**src/rtl/hp_pkg.sv**
```systemverilog
// Shared binary16 definitions: field widths, canonical encodings, class flags,
// the divider state enum and its debug view.
package hp_pkg;

  localparam int EXP_W    = 5;
  localparam int FRAC_W   = 10;
  localparam int SIG_W    = 11;
  localparam int BIAS     = 15;
  localparam int EMIN     = -14;
  localparam int EMIN_SUB = -24;
  localparam int EMAX     = 15;

  localparam logic [15:0] POS_INF  = 16'h7C00;
  localparam logic [15:0] NEG_INF  = 16'hFC00;
  localparam logic [15:0] POS_ZERO = 16'h0000;
  localparam logic [15:0] NEG_ZERO = 16'h8000;

  typedef struct packed {
    logic snan;
    logic qnan;
    logic infinity;
    logic zero;
    logic subnormal;
    logic normal;
  } hp_cls_t;

  localparam hp_cls_t CLS_NONE = 6'b000000;
  localparam hp_cls_t CLS_SNAN = 6'b100000;
  localparam hp_cls_t CLS_QNAN = 6'b010000;
  localparam hp_cls_t CLS_INF  = 6'b001000;
  localparam hp_cls_t CLS_ZERO = 6'b000100;
  localparam hp_cls_t CLS_SUB  = 6'b000010;
  localparam hp_cls_t CLS_NORM = 6'b000001;

  typedef enum logic [2:0] {
    IDLE  = 3'd0,
    CLASS = 3'd1,
    NORM  = 3'd2,
    DIV   = 3'd3,
    PACK  = 3'd4,
    DONE  = 3'd5
  } hp_state_t;

  typedef struct packed {
    hp_state_t state;
    logic      inexact;
  } hp_dbg_t;

  function automatic logic [15:0] hp_gen_qnan(input logic sign, input logic [8:0] payload);
    return {sign, 5'h1F, 1'b1, payload};
  endfunction

endpackage

```
**src/rtl/hp_div_if.sv**
```systemverilog
// Operand/result bundle of the half-precision divider, with a debug view of
// the FSM state.
interface hp_div_if;
  import hp_pkg::*;

  // i_start is a request sampled only while o_busy=0 and not in the o_done
  // cycle; o_done pulses for one cycle and o_q/flags hold until the next pulse.
  logic        i_start;
  logic [15:0] i_a;
  logic [15:0] i_b;
  logic        o_busy;
  logic        o_done;
  logic [15:0] o_q;
  logic        o_snan;
  logic        o_qnan;
  logic        o_infinity;
  logic        o_zero;
  logic        o_subnormal;
  logic        o_normal;
  hp_dbg_t     o_dbg;

  modport slave (
    input  i_start, i_a, i_b,
    output o_busy, o_done, o_q, o_snan, o_qnan, o_infinity, o_zero,
           o_subnormal, o_normal, o_dbg
  );

  modport master (
    output i_start, i_a, i_b,
    input  o_busy, o_done, o_q, o_snan, o_qnan, o_infinity, o_zero,
           o_subnormal, o_normal, o_dbg
  );
endinterface

```
**src/rtl/hp_class.sv**
```systemverilog
// Binary16 operand classifier: exactly one of the six class flags is set.
module hp_class
  import hp_pkg::*;
(
  input  logic [15:0] i_x,
  output hp_cls_t     o_cls
);
  logic [4:0] w_exp;
  logic [9:0] w_frac;

  assign w_exp  = i_x[14:10];
  assign w_frac = i_x[9:0];

  always_comb begin
    o_cls = CLS_NONE;
    if (w_exp == 5'h1F) begin
      if (w_frac == 10'h000)  o_cls = CLS_INF;
      else if (w_frac[9])     o_cls = CLS_QNAN;
      else                    o_cls = CLS_SNAN;
    end else if (w_exp == 5'h00) begin
      if (w_frac == 10'h000)  o_cls = CLS_ZERO;
      else                    o_cls = CLS_SUB;
    end else begin
      o_cls = CLS_NORM;
    end
  end
endmodule

```
**src/rtl/hp_lzc11.sv**
```systemverilog
// 11-bit leading-zero counter; an all-zero input reports 11.
module hp_lzc11 (
  input  logic [10:0] i_x,
  output logic [3:0]  o_cnt
);
  always_comb begin
    o_cnt = 4'd11;
    // Scanning upward lets the highest set bit have the final say.
    for (int i = 0; i <= 10; i++) begin
      if (i_x[i]) o_cnt = 4'(10 - i);
    end
  end
endmodule

```
**src/rtl/hp_div.sv**
```systemverilog
// Iterative binary16 divider q = a / b, one quotient bit per clock.
// Define HP_DIV_RNE_EN for round-to-nearest-even on normal results; default truncates.
module hp_div
  import hp_pkg::*;
#(
  parameter logic [8:0] QNAN_PAYLOAD = 9'h2A
) (
  input  logic    i_clk,
  input  logic    i_rst,
  hp_div_if.slave bus
);
  localparam logic signed [6:0] L_BIAS     = 7'(BIAS);
  localparam logic signed [6:0] L_EMIN     = 7'(EMIN);
  localparam logic signed [6:0] L_EMIN_SUB = 7'(EMIN_SUB);
  localparam logic signed [6:0] L_EMAX     = 7'(EMAX);

  hp_state_t         r_state;
  logic [15:0]       r_a, r_b;
  logic              r_sign, r_special, r_busy, r_done, r_inexact;
  logic [15:0]       r_res_q, r_q;
  hp_cls_t           r_res_cls, r_cls;
  logic signed [6:0] r_e;
  logic [11:0]       r_rem;
  logic [10:0]       r_div;
  logic [12:0]       r_quo;
  logic [3:0]        r_cnt;

  hp_cls_t w_cls_a, w_cls_b;
  hp_class u_cls_a (.i_x(r_a), .o_cls(w_cls_a));
  hp_class u_cls_b (.i_x(r_b), .o_cls(w_cls_b));

  logic w_sign;
  assign w_sign = r_a[15] ^ r_b[15];

  // Normalisation: subnormals get their leading one moved to bit 10.
  logic [10:0]       w_sig_a, w_sig_b, w_sig_an, w_sig_bn;
  logic [3:0]        w_lzc_a, w_lzc_b;
  logic signed [6:0] w_exp_a, w_exp_b;

  assign w_sig_a = {w_cls_a.normal, r_a[9:0]};
  assign w_sig_b = {w_cls_b.normal, r_b[9:0]};

  hp_lzc11 u_lzc_a (.i_x(w_sig_a), .o_cnt(w_lzc_a));
  hp_lzc11 u_lzc_b (.i_x(w_sig_b), .o_cnt(w_lzc_b));

  assign w_sig_an = 11'(w_sig_a << w_lzc_a);
  assign w_sig_bn = 11'(w_sig_b << w_lzc_b);
  assign w_exp_a  = (w_cls_a.subnormal ? L_EMIN : ($signed({2'b00, r_a[14:10]}) - L_BIAS))
                    - $signed({3'b000, w_lzc_a});
  assign w_exp_b  = (w_cls_b.subnormal ? L_EMIN : ($signed({2'b00, r_b[14:10]}) - L_BIAS))
                    - $signed({3'b000, w_lzc_b});

  logic        w_spec;
  logic [15:0] w_spec_q;
  hp_cls_t     w_spec_cls;

  always_comb begin
    w_spec     = 1'b1;
    w_spec_q   = r_a;
    w_spec_cls = CLS_SNAN;
    if (w_cls_a.snan) begin
      w_spec_q = r_a;
    end else if (w_cls_b.snan) begin
      w_spec_q = r_b;
    end else if (w_cls_a.qnan) begin
      w_spec_q   = r_a;
      w_spec_cls = CLS_QNAN;
    end else if (w_cls_b.qnan) begin
      w_spec_q   = r_b;
      w_spec_cls = CLS_QNAN;
    end else if ((w_cls_a.infinity && w_cls_b.infinity) || (w_cls_a.zero && w_cls_b.zero)) begin
      w_spec_q   = hp_gen_qnan(w_sign, QNAN_PAYLOAD);
      w_spec_cls = CLS_QNAN;
    end else if (w_cls_a.infinity || w_cls_b.zero) begin
      w_spec_q   = w_sign ? NEG_INF : POS_INF;
      w_spec_cls = CLS_INF;
    end else if (w_cls_b.infinity || w_cls_a.zero) begin
      w_spec_q   = w_sign ? NEG_ZERO : POS_ZERO;
      w_spec_cls = CLS_ZERO;
    end else begin
      w_spec     = 1'b0;
      w_spec_q   = 16'h0000;
      w_spec_cls = CLS_NONE;
    end
  end

  // Restoring division step.
  logic        w_ge;
  logic [11:0] w_diff, w_rem_nx;
  assign w_ge     = r_rem >= {1'b0, r_div};
  assign w_diff   = r_rem - {1'b0, r_div};
  assign w_rem_nx = w_ge ? w_diff : r_rem;

  logic              w_int, w_guard, w_sticky, w_inexact;
  logic [10:0]       w_sig;
  logic signed [6:0] w_ep, w_sh, w_e_r;
  logic [9:0]        w_frac_r;

  assign w_int     = r_quo[12];
  assign w_sig     = w_int ? r_quo[12:2] : r_quo[11:1];
  assign w_guard   = w_int ? r_quo[1] : r_quo[0];
  assign w_sticky  = |r_rem;
  assign w_inexact = w_guard | w_sticky;
  assign w_ep      = w_int ? r_e : r_e - 7'sd1;
  assign w_sh      = L_EMIN - w_ep;

`ifdef HP_DIV_RNE_EN
  logic        w_up;
  logic [11:0] w_sig_r;
  assign w_up     = w_guard & (w_sticky | w_sig[0]);
  assign w_sig_r  = {1'b0, w_sig} + {11'b0, w_up};
  // A carry out of the significand renormalises to 1.0 in the next binade.
  assign w_e_r    = w_sig_r[11] ? w_ep + 7'sd1 : w_ep;
  assign w_frac_r = w_sig_r[11] ? 10'h000 : 10'(w_sig_r);
`else
  assign w_e_r    = w_ep;
  assign w_frac_r = 10'(w_sig);
`endif

  logic [15:0] w_pack_q;
  hp_cls_t     w_pack_cls;

  always_comb begin
    w_pack_q   = {r_sign, 15'h0000};
    w_pack_cls = CLS_ZERO;
    if (w_ep < L_EMIN_SUB) begin
      w_pack_q   = {r_sign, 15'h0000};
      w_pack_cls = CLS_ZERO;
    end else if (w_ep < L_EMIN) begin
      w_pack_q   = {r_sign, 5'h00, 10'(w_sig >> w_sh)};
      w_pack_cls = CLS_SUB;
    end else if (w_e_r > L_EMAX) begin
      w_pack_q   = r_sign ? NEG_INF : POS_INF;
      w_pack_cls = CLS_INF;
    end else begin
      w_pack_q   = {r_sign, 5'(w_e_r + L_BIAS), w_frac_r};
      w_pack_cls = CLS_NORM;
    end
  end

  always_ff @(posedge i_clk) begin
    if (i_rst) begin
      r_state   <= IDLE;
      r_a       <= '0;
      r_b       <= '0;
      r_sign    <= 1'b0;
      r_special <= 1'b0;
      r_busy    <= 1'b0;
      r_done    <= 1'b0;
      r_inexact <= 1'b0;
      r_res_q   <= '0;
      r_res_cls <= CLS_NONE;
      r_q       <= '0;
      r_cls     <= CLS_NONE;
      r_e       <= '0;
      r_rem     <= '0;
      r_div     <= '0;
      r_quo     <= '0;
      r_cnt     <= '0;
    end else begin
      r_done <= 1'b0;
      case (r_state)
        IDLE: begin
          if (bus.i_start) begin
            r_a     <= bus.i_a;
            r_b     <= bus.i_b;
            r_busy  <= 1'b1;
            r_state <= CLASS;
          end
        end
        CLASS: begin
          // Specials skip the datapath but still publish through PACK.
          r_sign    <= w_sign;
          r_special <= w_spec;
          r_res_q   <= w_spec_q;
          r_res_cls <= w_spec_cls;
          r_state   <= w_spec ? PACK : NORM;
        end
        NORM: begin
          r_e     <= w_exp_a - w_exp_b;
          r_rem   <= {1'b0, w_sig_an};
          r_div   <= w_sig_bn;
          r_quo   <= '0;
          r_cnt   <= 4'd12;
          r_state <= DIV;
        end
        DIV: begin
          r_rem <= 12'(w_rem_nx << 1);
          r_quo <= {r_quo[11:0], w_ge};
          if (r_cnt == 4'd0) r_state <= PACK;
          else               r_cnt   <= r_cnt - 4'd1;
        end
        PACK: begin
          r_q       <= r_special ? r_res_q   : w_pack_q;
          r_cls     <= r_special ? r_res_cls : w_pack_cls;
          r_inexact <= ~r_special & w_inexact;
          r_done    <= 1'b1;
          r_busy    <= 1'b0;
          r_state   <= DONE;
        end
        DONE: begin
          r_state <= IDLE;
        end
        default: begin
          r_state <= IDLE;
          r_busy  <= 1'b0;
        end
      endcase
    end
  end

  assign bus.o_busy      = r_busy;
  assign bus.o_done      = r_done;
  assign bus.o_q         = r_q;
  assign bus.o_snan      = r_cls.snan;
  assign bus.o_qnan      = r_cls.qnan;
  assign bus.o_infinity  = r_cls.infinity;
  assign bus.o_zero      = r_cls.zero;
  assign bus.o_subnormal = r_cls.subnormal;
  assign bus.o_normal    = r_cls.normal;
  assign bus.o_dbg       = '{state: r_state, inexact: r_inexact};

endmodule

```
**src/flat_wrapper.sv**
```systemverilog
// flat-port wrapper written by rule: the top's interface ports become plain ports
module hp_div_flat import hp_pkg::*;
#(
  parameter logic [8:0] QNAN_PAYLOAD = 9'h2A
)
  (i_clk, i_rst, bus_i_start, bus_i_a, bus_i_b, bus_o_busy, bus_o_done, bus_o_q, bus_o_snan, bus_o_qnan, bus_o_infinity, bus_o_zero, bus_o_subnormal, bus_o_normal, bus_o_dbg);
  hp_div_if bus_i ();
  input  logic i_clk;
  input  logic i_rst;
  input wire logic [$bits(bus_i.i_start)-1:0] bus_i_start;
  input wire logic [$bits(bus_i.i_a)-1:0] bus_i_a;
  input wire logic [$bits(bus_i.i_b)-1:0] bus_i_b;
  output wire logic [$bits(bus_i.o_busy)-1:0] bus_o_busy;
  output wire logic [$bits(bus_i.o_done)-1:0] bus_o_done;
  output wire logic [$bits(bus_i.o_q)-1:0] bus_o_q;
  output wire logic [$bits(bus_i.o_snan)-1:0] bus_o_snan;
  output wire logic [$bits(bus_i.o_qnan)-1:0] bus_o_qnan;
  output wire logic [$bits(bus_i.o_infinity)-1:0] bus_o_infinity;
  output wire logic [$bits(bus_i.o_zero)-1:0] bus_o_zero;
  output wire logic [$bits(bus_i.o_subnormal)-1:0] bus_o_subnormal;
  output wire logic [$bits(bus_i.o_normal)-1:0] bus_o_normal;
  output wire logic [$bits(bus_i.o_dbg)-1:0] bus_o_dbg;
  assign bus_i.i_start = bus_i_start;
  assign bus_i.i_a = bus_i_a;
  assign bus_i.i_b = bus_i_b;
  assign bus_o_busy = bus_i.o_busy;
  assign bus_o_done = bus_i.o_done;
  assign bus_o_q = bus_i.o_q;
  assign bus_o_snan = bus_i.o_snan;
  assign bus_o_qnan = bus_i.o_qnan;
  assign bus_o_infinity = bus_i.o_infinity;
  assign bus_o_zero = bus_i.o_zero;
  assign bus_o_subnormal = bus_i.o_subnormal;
  assign bus_o_normal = bus_i.o_normal;
  assign bus_o_dbg = bus_i.o_dbg;
  hp_div #(.QNAN_PAYLOAD(QNAN_PAYLOAD)) u_core (.i_clk(i_clk), .i_rst(i_rst), .bus(bus_i));
endmodule
```
**config.mk**
```make
export PLATFORM = asap7
export DESIGN_NAME = hp_div_flat
export DESIGN_NICKNAME = d
export VERILOG_FILES = /design/src/rtl/hp_pkg.sv /design/src/rtl/hp_div_if.sv /design/src/rtl/hp_class.sv /design/src/rtl/hp_lzc11.sv /design/src/rtl/hp_div.sv /design/src/flat_wrapper.sv
export SDC_FILE = /design/constraint.sdc
export NUM_CORES = 1
export LEC_CHECK = 0
export BUFFER_PORTS_ARGS = -buffer_cell BUFx4_ASAP7_75t_R
export CORE_MARGIN = 0.5
export CORE_UTILIZATION = 28
export CORNER = WC
export CTS_CLUSTER_SIZE = 8
export DETAILED_ROUTE_END_ITERATION = 8
export GPL_TIMING_DRIVEN = 0
export PLACE_DENSITY = 0.54
export SLEW_MARGIN = 30
export SYNTH_ARGS = -nofsm -noshare
export SYNTH_HDL_FRONTEND = slang
export SYNTH_SLANG_ARGS = --single-unit
```
**constraint.sdc**
```tcl
# times in ps, capacitances in fF
create_clock -name i_clk -period 2710 [get_ports i_clk]
set_input_delay 271 -clock i_clk [delete_from_list [all_inputs] [get_ports i_clk]]
set_output_delay 271 -clock i_clk [all_outputs]
set_load 0.5 [all_outputs]
```
---- Word-level counts from Yosys, hierarchy flattened ----
Index checks and enable logic that the tools add are counted.
cells by class
  $add $sub $neg .......................... 10
  magnitude comparators ................... 4
  eq/ne operators ......................... 10
  shifts and indexed selects .............. 3
  mux-type cells .......................... 81
  bitwise operators ....................... 5
  reductions and logical operators ........ 18
operators with widths
  operator                                                                       number
  16-bit two-way mux                                                             14
  6-bit two-way mux                                                              17
  4-bit two-way mux                                                              22
  13-bit case mux with 2 select lines                                            1
  12-bit case mux with 2 select lines                                            1
  11-bit two-way mux                                                             2
  11-bit by 4-bit left shift with 11-bit output                                  2
  7-bit two-way mux                                                              3
  10-bit logical NOT                                                             2
  3-bit two-way mux                                                              6
  3-bit case mux with 5 select lines                                             1
  7-bit by 5-bit subtractor with 7-bit output                                    2
  12-bit by 11-bit >= comparator with 1-bit output                               1
  1-bit two-way mux                                                              12
  12-bit OR reduction                                                            1
  5-bit by 4-bit subtractor with 6-bit output (second input constant)            2
  11-bit by 7-bit right shift with 10-bit output                                 1
  11-bit subtractor                                                              1
  5-bit == test (second input constant)                                          2
  5-bit logical NOT                                                              2
  4-bit case mux with 2 select lines                                             1
  2-bit AND reduction                                                            4
  7-bit by 5-bit > comparator with 1-bit output (second input constant)          1
  7-bit by 5-bit less-than comparator with 1-bit output (second input constant)  1
  other kinds (22)                                                               29
storage, ports and cells
  register bits after elaboration ......... 131
  input port bits ......................... 35
  output and inout port bits .............. 28
  logic and storage cells ................. 158

---- Logic depth before layout (Yosys ltp) ----
Gate-level depths: netlist of run 1.
  depth after elaboration ................. 14
  depth in mapped cells ................... 19
  depth with buffers taken out ............ 17

---- Cells and area by module ----
From an unflattened synthesis of run 1, not the netlist that was laid out.
unflattened totals
  cells, all modules ...................... 1,245
  area, all modules ....................... 142.388 µm²
modules (own cells, without submodules)
  module    instances  cells an instance  area each (µm²)  seq. area each (µm²)
  hp_div    1          1,171              135.973          37.616
  hp_lzc11  2          23                 1.939            0.000
  hp_class  2          14                 1.268            0.000

---- Least setup slack after synthesis of run 1 ----
Ideal clock, no wire load.
  path type ............................... register -> register
  from .................................... register u_core.r_a[10]
  to ...................................... register u_core.r_e[4]
  library setup time ...................... 27.6 ps
  arrival time ............................ 979.7 ps
  data required time ...................... 2,682.4 ps
  setup slack ............................. 1,702.7 ps
  stages on the path, launching flop included .. 18
  path buffers ............................ 3
  period minus slack after synthesis ...... 1,007.3 ps
  cell sequence ........................... DFFHQNx1 -> BUFx2 -> AND5x1 -> AO31x2 -> OAI21x1 -> INVx1 -> BUFx3 -> FAx1 -> INVx1 -> FAx1 -> AND2x2 -> FAx1 -> MAJx2 -> MAJx2 -> XNOR2x2 -> XNOR2x2 -> OA211x2 -> BUFx2
on the way
  cells in the longest elaborated chain, start to end .. 6
  elaborated cells on any way between the ends .. 9
  classes of those cells .................. add/sub: 3; eq/ne: 1; mux: 4; reduce/logical: 1
RTL lines
  what                                                                                 line           source
  from (decl)                                                                          hp_div.sv:18   logic [15:0] r_a, r_b;
  from (signal assigned)                                                               hp_div.sv:165  r_a <= bus.i_a;
  branches (longest 4 deep; another with 5-bit by 4-bit subtractor with 6-bit output)  -
  7-bit by 5-bit subtractor with 7-bit output (*)                                      hp_div.sv:49   - $signed({3'b000, w_lzc_a});
  7-bit subtractor (*)                                                                 hp_div.sv:180  r_e <= w_exp_a - w_exp_b;
  to (signal assigned)                                                                 hp_div.sv:180
  to (decl)                                                                            hp_div.sv:22   logic signed [6:0] r_e;
Every way passes the cells marked *.
A chain may end at the register's enable or synchronous reset.

---- Final worst setup path of run 1 ----
Same ends and word-level chain as after synthesis.

==> key figures, run 1 <==
Die
  – Io pins: 63
  – Die area: approximately 540 sq um
  – Initial Utilization: between 20% and 30%
  – Row count: 82
  – Die H: approximately 23 microns
  – Horiz. Die Dim: about 23 microns
  – Core Footprint: approximately 500 sq um

Worst setup path
  – Worst EP arrival: 1192 ps
  – FF-to-FF End: u_core.r_e[4]
  – Worst Reg-to-Reg Cells: 17
  – Crit path max-delay family: adder cells
  – Crit Path Max Fanout: 10
  – CP Capture Type: flop
  – Buf+Inv Stages, Crit Path: 5
  – Cell Chain, Critical Path: BUFx2 > AND5x1 > AO31x2 > OAI21x1 > INVx1 > BUFx3 > FAx1 > INVx1 > FAx1 > AND2x2 > FAx1 > MAJx2 > MAJx2 > XNOR2x2 > XNOR2x2 > OA211x2 > BUFx2
  – Nature of the critical path startpoint: flop
  – Required @ worst endpoint: approximately 2800 ps
  – R2R Setup Slk: roughly 1600 ps
  – FF-to-FF Start: u_core.r_a[10]
  – Critical path's slowest cell: FAx1
  – CP peak stage delay: between 100 and 150 ps
  – Crit path from: u_core.r_a[10]
  – Worst path most repeated cell: FAx1
  – Critical path class: reg2reg

Logic synthesis
  – Adder-Cell Fraction of Synth Area: 2.835%
  – Synthesized area: 139.4 sq um
  – Simple-gate share of the synthesized area: approximately 22%
  – Yosys top cell area share: 25.94%
  – Cells after Synth: 1,164
  – Yosys reg bits: between 100 and 150
  – Xor/xnor share of the synthesized area: under 10%
  – Mapped Avg Cell Area: 0.1197 sq um
  – Compound-gate portion of the synthesized area: between 30 and 40%
  – Synth warn: 1
  – Register area share after synthesis: between 20% and 30%
  – Yosys cell types: 45
  – Largest family of logic cells by synthesized area: compound AO/OA/AOI/OAI gates
  – Syn nets: 1,210
  – Cell accounting for the most synthesized area: DFFHQNx1
  – Ranking of synthesized cells by area: DFFHQNx1, OA211x2, BUFx2

Timing
  – Min Clock Period, post-route: ~1100 ps
  – Clock skew: between 10 and 15 ps
  – RSZ-0062 raised after global routing: no
  – Setup-failing EPs final: 0
  – Final hold violations: 0
  – Final WS setup: roughly 1600 ps
  – Slew at the pin closest to its max-slew limit: approximately 160 ps
  – Max Clk Rate: around 910 MHz
  – Final Cycle Share: between 40% and 50%
  – WHS: around 85 ps
  – Setup TNS: 0 ps
  – Rel. slew slack: approximately half
  – Pins Over Slew Limit: 0

Routing
  – Routed wire per std cell: ~2.6 microns
  – M3 WL: roughly 1800 microns
  – Via/cell ratio: 7.640
  – Drt pass-1 iters: 4
  – # DRC: 0
  – Post-route ant nets: 0
  – Uppermost layer routed: M5
  – M4 wire length: roughly 270 microns
  – Vias: 10,860
  – Routed wire length: between 3000 and 4000 microns
  – M2 Wirelength: 1574 microns
  – 1st-iter DRT viols: just under 300

CTS
  – CTS Buffer Depth: 2
  – Clock sinks: between 100 and 150
  – Inserted Clock Buffers: 17
  – Worst skew pair latency: around 120 ps
  – CTS root buffer: BUFx8
  – CTS-repair resized insts: 0
  – Clock slew at reported path FFs: roughly 19 ps
  – H-tree depth: 4
  – Hold bufs inserted after CTS: 0
  – CTS tree: done
  – Setup Fix Bufs, Post-CTS: 0

Pwr
  – Cell-internal power: between 0.1 and 0.15 mW
  – P per Cell Area: about 1500 mW/mm^2
  – Sequential share of power: 23.3%
  – Clock Power Share: about 29%
  – Psw: roughly 0.084 mW
  – Static Leakage: ~2200 nW
  – Combinational share of power: between 40% and 50%
  – Sw frac: between 30% and 40%
  – Peak supply drop: between 400 and 500 uV

Global route
  – Vias in the first global route: ~9,700
  – Largest net degree at the start of global routing: 17
  – GRT Total Usage: under 10%
  – First-pass GRT wire length: around 5600 microns
  – Overflow after GRT: 0

Cells and area
  – Share of cells above drive strength 1: a little over two fifths
  – Register area: around 36 sq um
  – Number of nets in the layout: between 1,000 and 1,500
  – Fin area: roughly 160 sq um
  – Diodes inserted: 0
  – Area of the multi-input gates: 88.28 sq um
  – Filler Cells Inserted: 2,283
  – Layout area overhead: 14.31%

Placement
  – Gpl congestion: 0.5775
  – Cell area after placement: between 150 and 200 sq um
  – Pre-CTS setup slack: 1618 ps
  – Post-DP HPWL: ~2900 microns
  – I/O Buffers: 62

Hold path
  – Hold path cells: 1
  – WHS Endpoint: u_core.bus.o_q[13]
  – Hold Crit Start: u_core.bus.o_q[13]
  – Hold crit path type: reg2reg

Flow run
  – Max Cap Viol: 0

Run status
  – Run status: finished, final reports clean
## cells in the final DEF, fill, tap and decap left out, types with 4 or more instances in the layout
master          n
CKINVDCx6p67    4
AOI221x1        5
XOR2x2          5
BUFx16f        16
OR4x1          10
BUFx3          10
FAx1           11
AOI21x1        23
DFFHQNx1      124
AO22x1          7
OR3x1          53
AND2x2         54
AO221x1        18
AO31x2          4
AOI211x1       22
INVx1         111
XNOR2x2        34
AND5x1          8
OA21x2         71
AND3x1         37
MAJx2          13
NAND2x1        96
OA211x2        94
AO21x1         79
OA22x2          8
OR2x2          20
BUFx2         120
OAI21x1        25
NOR2x1         36
BUFx4          62
AO32x1         10
AOI22x1         4
AND4x1         12
OAI22x1        13
## per-layer routing
layer  track usage (%)  vias to the layer above
M1                   -                     4213
M2               20.37                     6096
M3               16.67                      517
M4               2.050                       38
M5               1.428                        0
M6                   0                        0
M7                   0                        -
## worst max-delay path by stage
stage                                to  cells past startpoint
final                     u_core.r_e[4]                     17
after global routing      u_core.r_e[4]                     17
after CTS                 u_core.r_e[4]                     17
after detailed placement  u_core.r_e[4]                     16
after global placement    u_core.r_e[4]                     17
after floorplan           u_core.r_e[4]                     17
## cell families after synthesis
kind of cell             count (synthesis)
AO/OA/AOI/OAI                          394
AND/OR/NAND/NOR                        337
buffers and inverters                  246
flip-flops                             124
XOR/XNOR                                39
adder cells (fa/ha/maj)                 24
## through the flow
step / power, mW / utilization (%) / std cells
2_1_floorplan: 0.1533 / - / 1164
3_3_place_gp: 0.1678 / 30.55 / 1390
3_5_place_dp: 0.1680 / 30.55 / 1390
4_1_cts: 0.2352 / 32.35 / 1422
5_1_grt: 0.2427 / 32.35 / 1422
6_report: 0.2345 / 32.35 / 1422
## synthesized netlist by cell type, drive strengths merged
library cell and instances:
AND2 56, AND3 37, AND4 12, AND5 9
AO21 79, AO211 3, AO22 7, AO221 18
AO222 2, AO31 4, AO32 10, AOI21 23
AOI211 22, AOI22 4, AOI221 5, BUF 132
DFFHQN 124, FA 11, INV 114, MAJ 13
NAND2 97, NAND3 3, NOR2 36, NOR3 1
OA21 71, OA211 94, OA22 8, OA221 2
OA222 1, OA31 3, OAI21 25, OAI22 13
OR2 21, OR3 53, OR4 10, OR5 2
XNOR2 34, XOR2 5
## power by group through the flow
stage	Sequential [mW]	Combinational, mW	Clock [mW]
global route	0.0549	0.118	0.0700
detailed placement	0.0559	0.112	0
finish	0.0546	0.112	0.0675
floorplan	0.0549	0.0984	0
global placement	0.0558	0.112	0
CTS	0.0546	0.112	0.0682
## state kept, by name, indices dropped and copies added (netlist names), 3 cells and up
register / cells
u_core.r_quo: 13
u_core.bus.o_q: 16
u_core.r_state: 3
u_core.r_b: 16
u_core.r_rem: 12
u_core.r_res_q: 11
u_core.r_div: 11
u_core.r_res_cls: 4
u_core.r_e: 7
u_core.r_a: 16
u_core.r_cnt: 4
## cell type report
cell class	count	area share, %
multi-input combinational	794	55.41
sequential	124	22.69
buffer	132	6.223
clock buffer	20	4.008
timing repair buffer	62	3.971
inverter	114	3.157
tap	164	3.001
clock inverter	12	1.537
Note: power is estimated with default switching activity, not from simulation.
==> inputs of run 2 (changes only) <==
- ABC_AREA: not set -> 1
- PLACE_DENSITY: 0.54 -> 0.56
- clock period: 2710 -> 970 ps (I/O delays scaled with it)
==> run 2 against run 1 <==
Compared with the run above:
- design area is 2.7% lower
- sequential cell count unchanged
- die area decreased by 2.7%
- power grew to 4.2 times the previous value
- setup slack worse by 1600 ps
- non-clock buffer count decreased by 30
- global-route usage shrank 0.97 points
- clock-buffer cell count up 7
- synthesized area fell by 2.8%
- final cell count is 0.84% higher
- critical path depth up 1
==> key figures, run 2 <==
Die
  – Initial Utilization: between 20% and 30%
  – Horiz. Die Dim: about 23 microns
  – Row count: between 80 and 90
  – Die area: 528.6 sq um
  – Die H: around 23 microns
  – Io pins: 63
  – Core Footprint: 479.5 sq um

Timing
  – Setup TNS: 0 ps
  – Rel. slew slack: a little over half
  – Final WS setup: 36.65 ps
  – Clock skew: 10.48 ps
  – Min Clock Period, post-route: around 930 ps
  – Setup-failing EPs final: 0
  – Final Cycle Share: around 96%
  – Pins Over Slew Limit: 0
  – RSZ-0062 raised after global routing: no
  – Final hold violations: 0
  – Max Clk Rate: ~1100 MHz
  – Slew at the pin closest to its max-slew limit: 148.2 ps

Hold path
  – Hold crit path type: in2reg
  – Hold path cells: 3
  – Hold Crit Start: i_rst
  – WHS Endpoint: u_core.bus.o_done

Routing
  – Post-route ant nets: 0
  – Via/cell ratio: 6.946
  – Vias: around 10,000
  – # DRC: 0
  – Routed wire length: approximately 3100 microns
  – 1st-iter DRT viols: 181
  – M3 WL: about 1500 microns
  – M2 Wirelength: about 1400 microns
  – M4 wire length: 168 microns
  – Drt pass-1 iters: 3
  – Routed wire per std cell: between 2 and 2.5 microns

CTS
  – CTS tree: done
  – Inserted Clock Buffers: 17
  – Worst skew pair latency: 115 ps
  – Clock slew at reported path FFs: around 18 ps
  – H-tree depth: 4
  – CTS root buffer: BUFx8
  – CTS Buffer Depth: 2
  – Clock sinks: around 120

Worst setup path
  – R2R Setup Slk: around 37 ps
  – Nature of the critical path startpoint: flop
  – Cell Chain, Critical Path: NOR2x2 > NAND2x1 > OR3x1 > NAND2x2 > AND2x2 > OAI21x1 > NAND2x2 > INVx2 > FAx1 > INVx1 > FAx1 > AND3x1 > FAx1 > NOR2x1 > OA22x2 > MAJx2 > AO21x1 > AOI21x1
  – Required @ worst endpoint: around 1100 ps
  – Worst path most repeated cell: FAx1
  – FF-to-FF Start: u_core.r_b[11]
  – Critical path class: reg2reg
  – CP peak stage delay: between 100 and 150 ps
  – CP Capture Type: flop
  – FF-to-FF End: u_core.r_e[6]
  – Crit path max-delay family: simple AND/OR/NAND/NOR gates
  – Crit Path Max Fanout: 8
  – Worst EP arrival: a little over 1000 ps
  – Worst Reg-to-Reg Cells: 18
  – Buf+Inv Stages, Crit Path: 2
  – Critical path's slowest cell: FAx1

Cells and area
  – Area of the multi-input gates: between 80 and 90 sq um
  – Most frequent cells in the layout: INVx1, DFFHQNx1, AO21x1
  – Share of cells above drive strength 1: 33.73%
  – Number of nets in the layout: approximately 1,300
  – Filler Cells Inserted: between 2,000 and 2,500
  – Commonest non-fill, non-tap cell in the layout: INVx1
  – Layout area overhead: 14.51%
  – Post-Layout Cell Count: between 1,000 and 1,500
  – Register area: ~36 sq um
  – Diodes inserted: 0

Logic synthesis
  – Cell accounting for the most synthesized area: DFFHQNx1
  – Most common cell in the synthesized netlist: INVx1
  – Ranking of synthesized cells by area: DFFHQNx1, AOI21x1, AO21x1
  – Mapped Avg Cell Area: approximately 0.12 sq um
  – Synthesized area: ~140 sq um
  – Synth top cells by count: INVx1, DFFHQNx1, AO21x1
  – Yosys cell types: 40
  – Top FF cell, synth: DFFHQNx1
  – Yosys reg bits: about 120
  – Cells after Synth: around 1,200
  – Register area share after synthesis: a little over a quarter
  – Synth warn: 1
  – Syn nets: about 1,200
  – Yosys top cell area share: between 20% and 30%
  – Fraction of registers with async set/reset: 0%

Global route
  – First-pass GRT wire length: between 4000 and 5000 microns
  – GRT Total Usage: 7.382%
  – Overflow after GRT: 0
  – Vias in the first global route: slightly above 9,000
  – Largest net degree at the start of global routing: 17

Pwr
  – P per Cell Area: 6285 mW/mm^2
  – Peak supply drop: ~2500 uV
  – Static Leakage: roughly 2100 nW
  – Overall Power: 0.9748 mW

Flow run
  – Max Cap Viol: 0

Run status
  – Run status: finished, final reports clean

Placement
  – Pre-CTS setup slack: ~12 ps
  – Placed insts: roughly 1,400
  – Post-DP HPWL: 2626 microns
  – I/O Buffers: 62
  – Gpl congestion: between 0.5 and 0.6
-- run 2: changes by cell type after synthesis, moves of 18 or more --
cell / previous run / this run
AOI211x1: 22 / 0
BUFx2: 120 / 86
NOR2x1: 36 / 77
AO21x1: 79 / 120
XOR2x2: 5 / 28
INVx1: 111 / 145
XNOR2x2: 34 / 7
AOI21x1: 23 / 94
OA211x2: 94 / 41
OR3x1: 53 / 21
OA21x2: 71 / 52
AO221x1: 18 / 0
OAI21x1: 25 / 51
-- run 2: logic make-up (layout without fill, tap and decap cells) --
| family | Yosys count | after routing | share of synthesized area (%) |
|---|---|---|---|
| flip-flops | 124 | 124 | 26.70 |
| AO/OA/AOI/OAI | 409 | 409 | 33.10 |
| AND/OR/NAND/NOR | 337 | 337 | 23.36 |
| adder cells (fa/ha/maj) | 14 | 14 | 1.949 |
| buffers and inverters | 254 | 353 | 10.74 |
| XOR/XNOR | 35 | 35 | 4.145 |
-- run 2: area by class of cell --
cell class	instances	area share, %
plain buffers	97	4.832
clock buffers	27	5.030
clock inverters	5	0.2350
inverters	157	4.560
multi-input cells	795	54.67
flip-flops and latches	124	23.31
well taps	162	3.046
repair buffers	67	4.315
-- run 2: what timing repair did --
action	4_1_cts	5_1_grt
resized for setup	0	2
hold endpoints to repair	0	0
hold buffers	0	0
setup buffers	0	5
endpoints found under the setup margin	0	2
-- run 2: tightest hold or removal path: stages --
cell    delay, ps
BUFx4          30
INVx1          25
AND3x1         35
-- run 2: per-layer routing --
metal	vias to the layer above	track usage, %	share of wire, %
M1	4030	-	-
M4	60	1.656	5.3
M2	5533	17.97	44
M7	-	0	0
M3	338	14.60	49
M6	0	0	0
M5	0	1.719	2.1
-- run 2: how the worst max path moves through the flow --
| stage | to | depth (start not counted) | startpoint | slack (ps) |
|---|---|---|---|---|
| after global routing | u_core.r_e[6] | 18 | u_core.r_b[11] | 4 |
| after global placement | u_core.r_e[6] | 18 | u_core.r_b[10] | 15 |
| after CTS | u_core.r_e[6] | 18 | u_core.r_b[10] | 7 |
| final | u_core.r_e[6] | 18 | u_core.r_b[11] | 37 |
| after detailed placement | u_core.r_e[6] | 18 | u_core.r_b[10] | 12 |
| after floorplan | u_core.r_e[6] | 17 | u_core.r_a[10] | 66 |
-- run 2: metrics by stage --
step | cell area (sq um) | util (%) | hold slack [ps]
3_5_place_dp | 146.5 | 30.55 | 91.00
2_1_floorplan | 135.4 | - | 86.07
5_1_grt | 155.1 | 32.35 | 52.53
4_1_cts | 154.7 | 32.25 | 51.20
6_report | 155.1 | 32.35 | 55.43
3_3_place_gp | 146.5 | 30.55 | 90.60
-- run 2: report_power, final --
part	internal, mW	switching, mW	total, mW
Clock	0.136	0.0578	0.194
Sequential	0.159	0.0230	0.182
Combinational	0.265	0.332	0.598
Total	0.560	0.412	0.975
==> inputs of run 3 (changes only) <==
- BUFFER_PORTS_ARGS: -buffer_cell BUFx4_ASAP7_75t_R -> not set
- DONT_BUFFER_PORTS: not set -> 1
- PLACE_DENSITY: 0.56 -> not set
==> run 3 against run 2 <==
Compared with the run above:
- final cell count is 4.5% lower
- via count is 0.35% lower
- clock-buffer cell count is 2 lower
- sequential cell count stayed put
- combinational power is 2% lower
- critical path depth is 1 lower
- hold slack worse by 39 ps
- non-clock buffer count is 64 lower
- sequential share of layout area is 1.0 points higher
- fmax is 0.36% lower
- setup slack worse by 3.4 ps
- first-iteration DRC count is 12% lower
- critical path type unchanged
==> key figures, run 3 (synthesis gave the netlist of run 2 again) <==
Routing
  – M2 Wirelength: between 1000 and 1500 microns
  – # DRC: 0
  – Routed wire length: between 3000 and 4000 microns
  – M4 wire length: roughly 200 microns
  – 1st-iter DRT viols: around 160
  – M3 WL: roughly 1500 microns
  – Vias: about 9,900
  – Drt pass-1 iters: 4
  – Post-route ant nets: 0
  – Routed wire per std cell: between 2 and 2.5 microns
  – Via/cell ratio: ~7.2

Worst setup path
  – FF-to-FF Start: u_core.r_a[10]
  – Worst Reg-to-Reg Cells: 17
  – Worst EP arrival: approximately 1000 ps
  – Crit Path Max Fanout: 10
  – R2R Setup Slk: 33 ps
  – Crit path from: u_core.r_a[10]
  – CP Capture Type: flop
  – Critical path class: reg2reg
  – FF-to-FF End: u_core.r_e[6]
  – Required @ worst endpoint: 1056 ps
  – Nature of the critical path startpoint: flop
  – CP endpoint: u_core.r_e[6]

Pwr
  – P per Cell Area: 6513 mW/mm^2
  – Psw: 0.4158 mW
  – Sequential share of power: about a fifth
  – Overall Power: slightly below 1 mW
  – Clock Power Share: between 20 and 25%
  – Sw frac: 42.94%
  – Combinational share of power: between 60% and 70%
  – Cell-internal power: 0.5506 mW
  – Peak supply drop: between 2000 and 3000 uV
  – Static Leakage: 1928 nW

Cells and area
  – Number of nets in the layout: roughly 1,200
  – Share of cells above drive strength 1: between 30% and 40%
  – Diodes inserted: 0
  – Layout area overhead: 9.775%
  – Register area: ~36 sq um
  – Filler Cells Inserted: roughly 2,200
  – Final core utilization: between 30% and 40%
  – Commonest non-fill, non-tap cell in the layout: INVx1
  – Most frequent cells in the layout: INVx1, DFFHQNx1, AO21x1
  – Area of the multi-input gates: 84.78 sq um

Timing
  – Rel. slew slack: just over 50%
  – Setup-failing EPs final: 0
  – Final Cycle Share: between 90% and 100%
  – Max Clk Rate: about 1100 MHz
  – Clock skew: 12.73 ps
  – Slew at the pin closest to its max-slew limit: 153.8 ps
  – Min Clock Period, post-route: roughly 940 ps
  – Setup TNS: 0 ps
  – Final hold violations: 0
  – Pins Over Slew Limit: 0

CTS
  – Clock slew at reported path FFs: 18 ps
  – CTS root buffer: BUFx8
  – CTS Buffer Depth: 2
  – Clock sinks: 124
  – CTS tree: done
  – H-tree depth: 4
  – Inserted Clock Buffers: 17
  – Worst skew pair latency: about 120 ps
  – Hold bufs inserted after CTS: 0

Flow run
  – Max Cap Viol: 0

Global route
  – First-pass GRT wire length: 4791 microns
  – GRT Total Usage: 7.269%
  – Vias in the first global route: slightly below 9,000
  – Largest net degree at the start of global routing: 17
  – Overflow after GRT: 0

Placement
  – Gpl congestion: approximately 0.57
  – I/O Buffers: 0
  – Post-DP HPWL: roughly 2600 microns

Hold path
  – Hold crit path type: in2reg

Die
  – Initial Utilization: ~28%
  – Horiz. Die Dim: roughly 23 microns
  – Die area: around 530 sq um
  – Core Footprint: 479.5 sq um
  – Die H: 22.99 microns
  – Row count: a little over 80
  – Io pins: between 60 and 70

Run status
  – Run status: finished, final reports clean
run 3: power groups by stage:
| stage | clock network (mW) | logic (mW) | registers (mW) |
|---|---|---|---|
| after global placement | 0 | 0.581 | 0.186 |
| after floorplan | 0 | 0.520 | 0.181 |
| after detailed placement | 0 | 0.585 | 0.186 |
| after CTS | 0.198 | 0.588 | 0.183 |
| final | 0.196 | 0.589 | 0.183 |
| after global routing | 0.203 | 0.620 | 0.184 |
run 3: area by class of cell:
| type | count | area share [%] |
|---|---|---|
| clock buffer | 25 | 5.080 |
| multi-input combinational | 795 | 57.03 |
| clock inverter | 7 | 0.4511 |
| timing repair buffer | 3 | 0.1471 |
| buffer | 97 | 5.041 |
| inverter | 157 | 4.756 |
| sequential | 124 | 24.32 |
| tap | 162 | 3.177 |
run 3: metal layers:
layer	vias up	GRT usage (%)
M6	0	0
M2	5532	17.54
M4	65	1.699
M7	-	0
M3	423	14.09
M1	3904	-
M5	2	2.175
run 3: how the worst min path moves through the flow:
stage | endpoint | slack [ps] | depth (start not counted) | start
final | u_core.bus.o_done | 16 | 2 | i_rst
after global routing | u_core.bus.o_done | 16 | 2 | i_rst
after CTS | u_core.bus.o_done | 14 | 2 | i_rst
after detailed placement | u_core.bus.o_q[10] | 89 | 1 | u_core.bus.o_q[10]
after global placement | u_core.bus.o_q[10] | 91 | 1 | u_core.bus.o_q[10]
after floorplan | u_core.bus.o_q[10] | 86 | 1 | u_core.bus.o_q[10]
run 3: metrics by stage:
stage	instances	instance area, sq um	worst slack (ps)	hold WS (ps)
finish	1370	148.7	33.25	16.40
global route	1370	148.7	-1.098	16.40
CTS	1368	148.5	9.336	14.49
detailed placement	1335	140.2	6.527	88.80
global placement	1335	140.2	7.087	91.06
floorplan	1173	135.4	65.76	86.07
run 3: what timing repair did:
action                                  4_1_cts  5_1_grt
setup buffers                                 1        2
endpoints found under the setup margin        1        2
resized for setup                             0        2
pin swaps                                     1        4
run 3: worst max-delay path, stage by stage, from the launching register on:
cell and delay [ps]:
DFFHQNx1 107, NOR2x2 37, NAND2x2 22, OR3x2 74
NAND2x2 42, NAND2x2 21, OAI21x1 64, BUFx6f 58
FAx1 78, INVx1 33, FAx1 91, AND3x1 43
FAx1 51, NOR2x1 35, OA22x2 47, MAJx2 44
AO21x1 37, AOI21x1 18
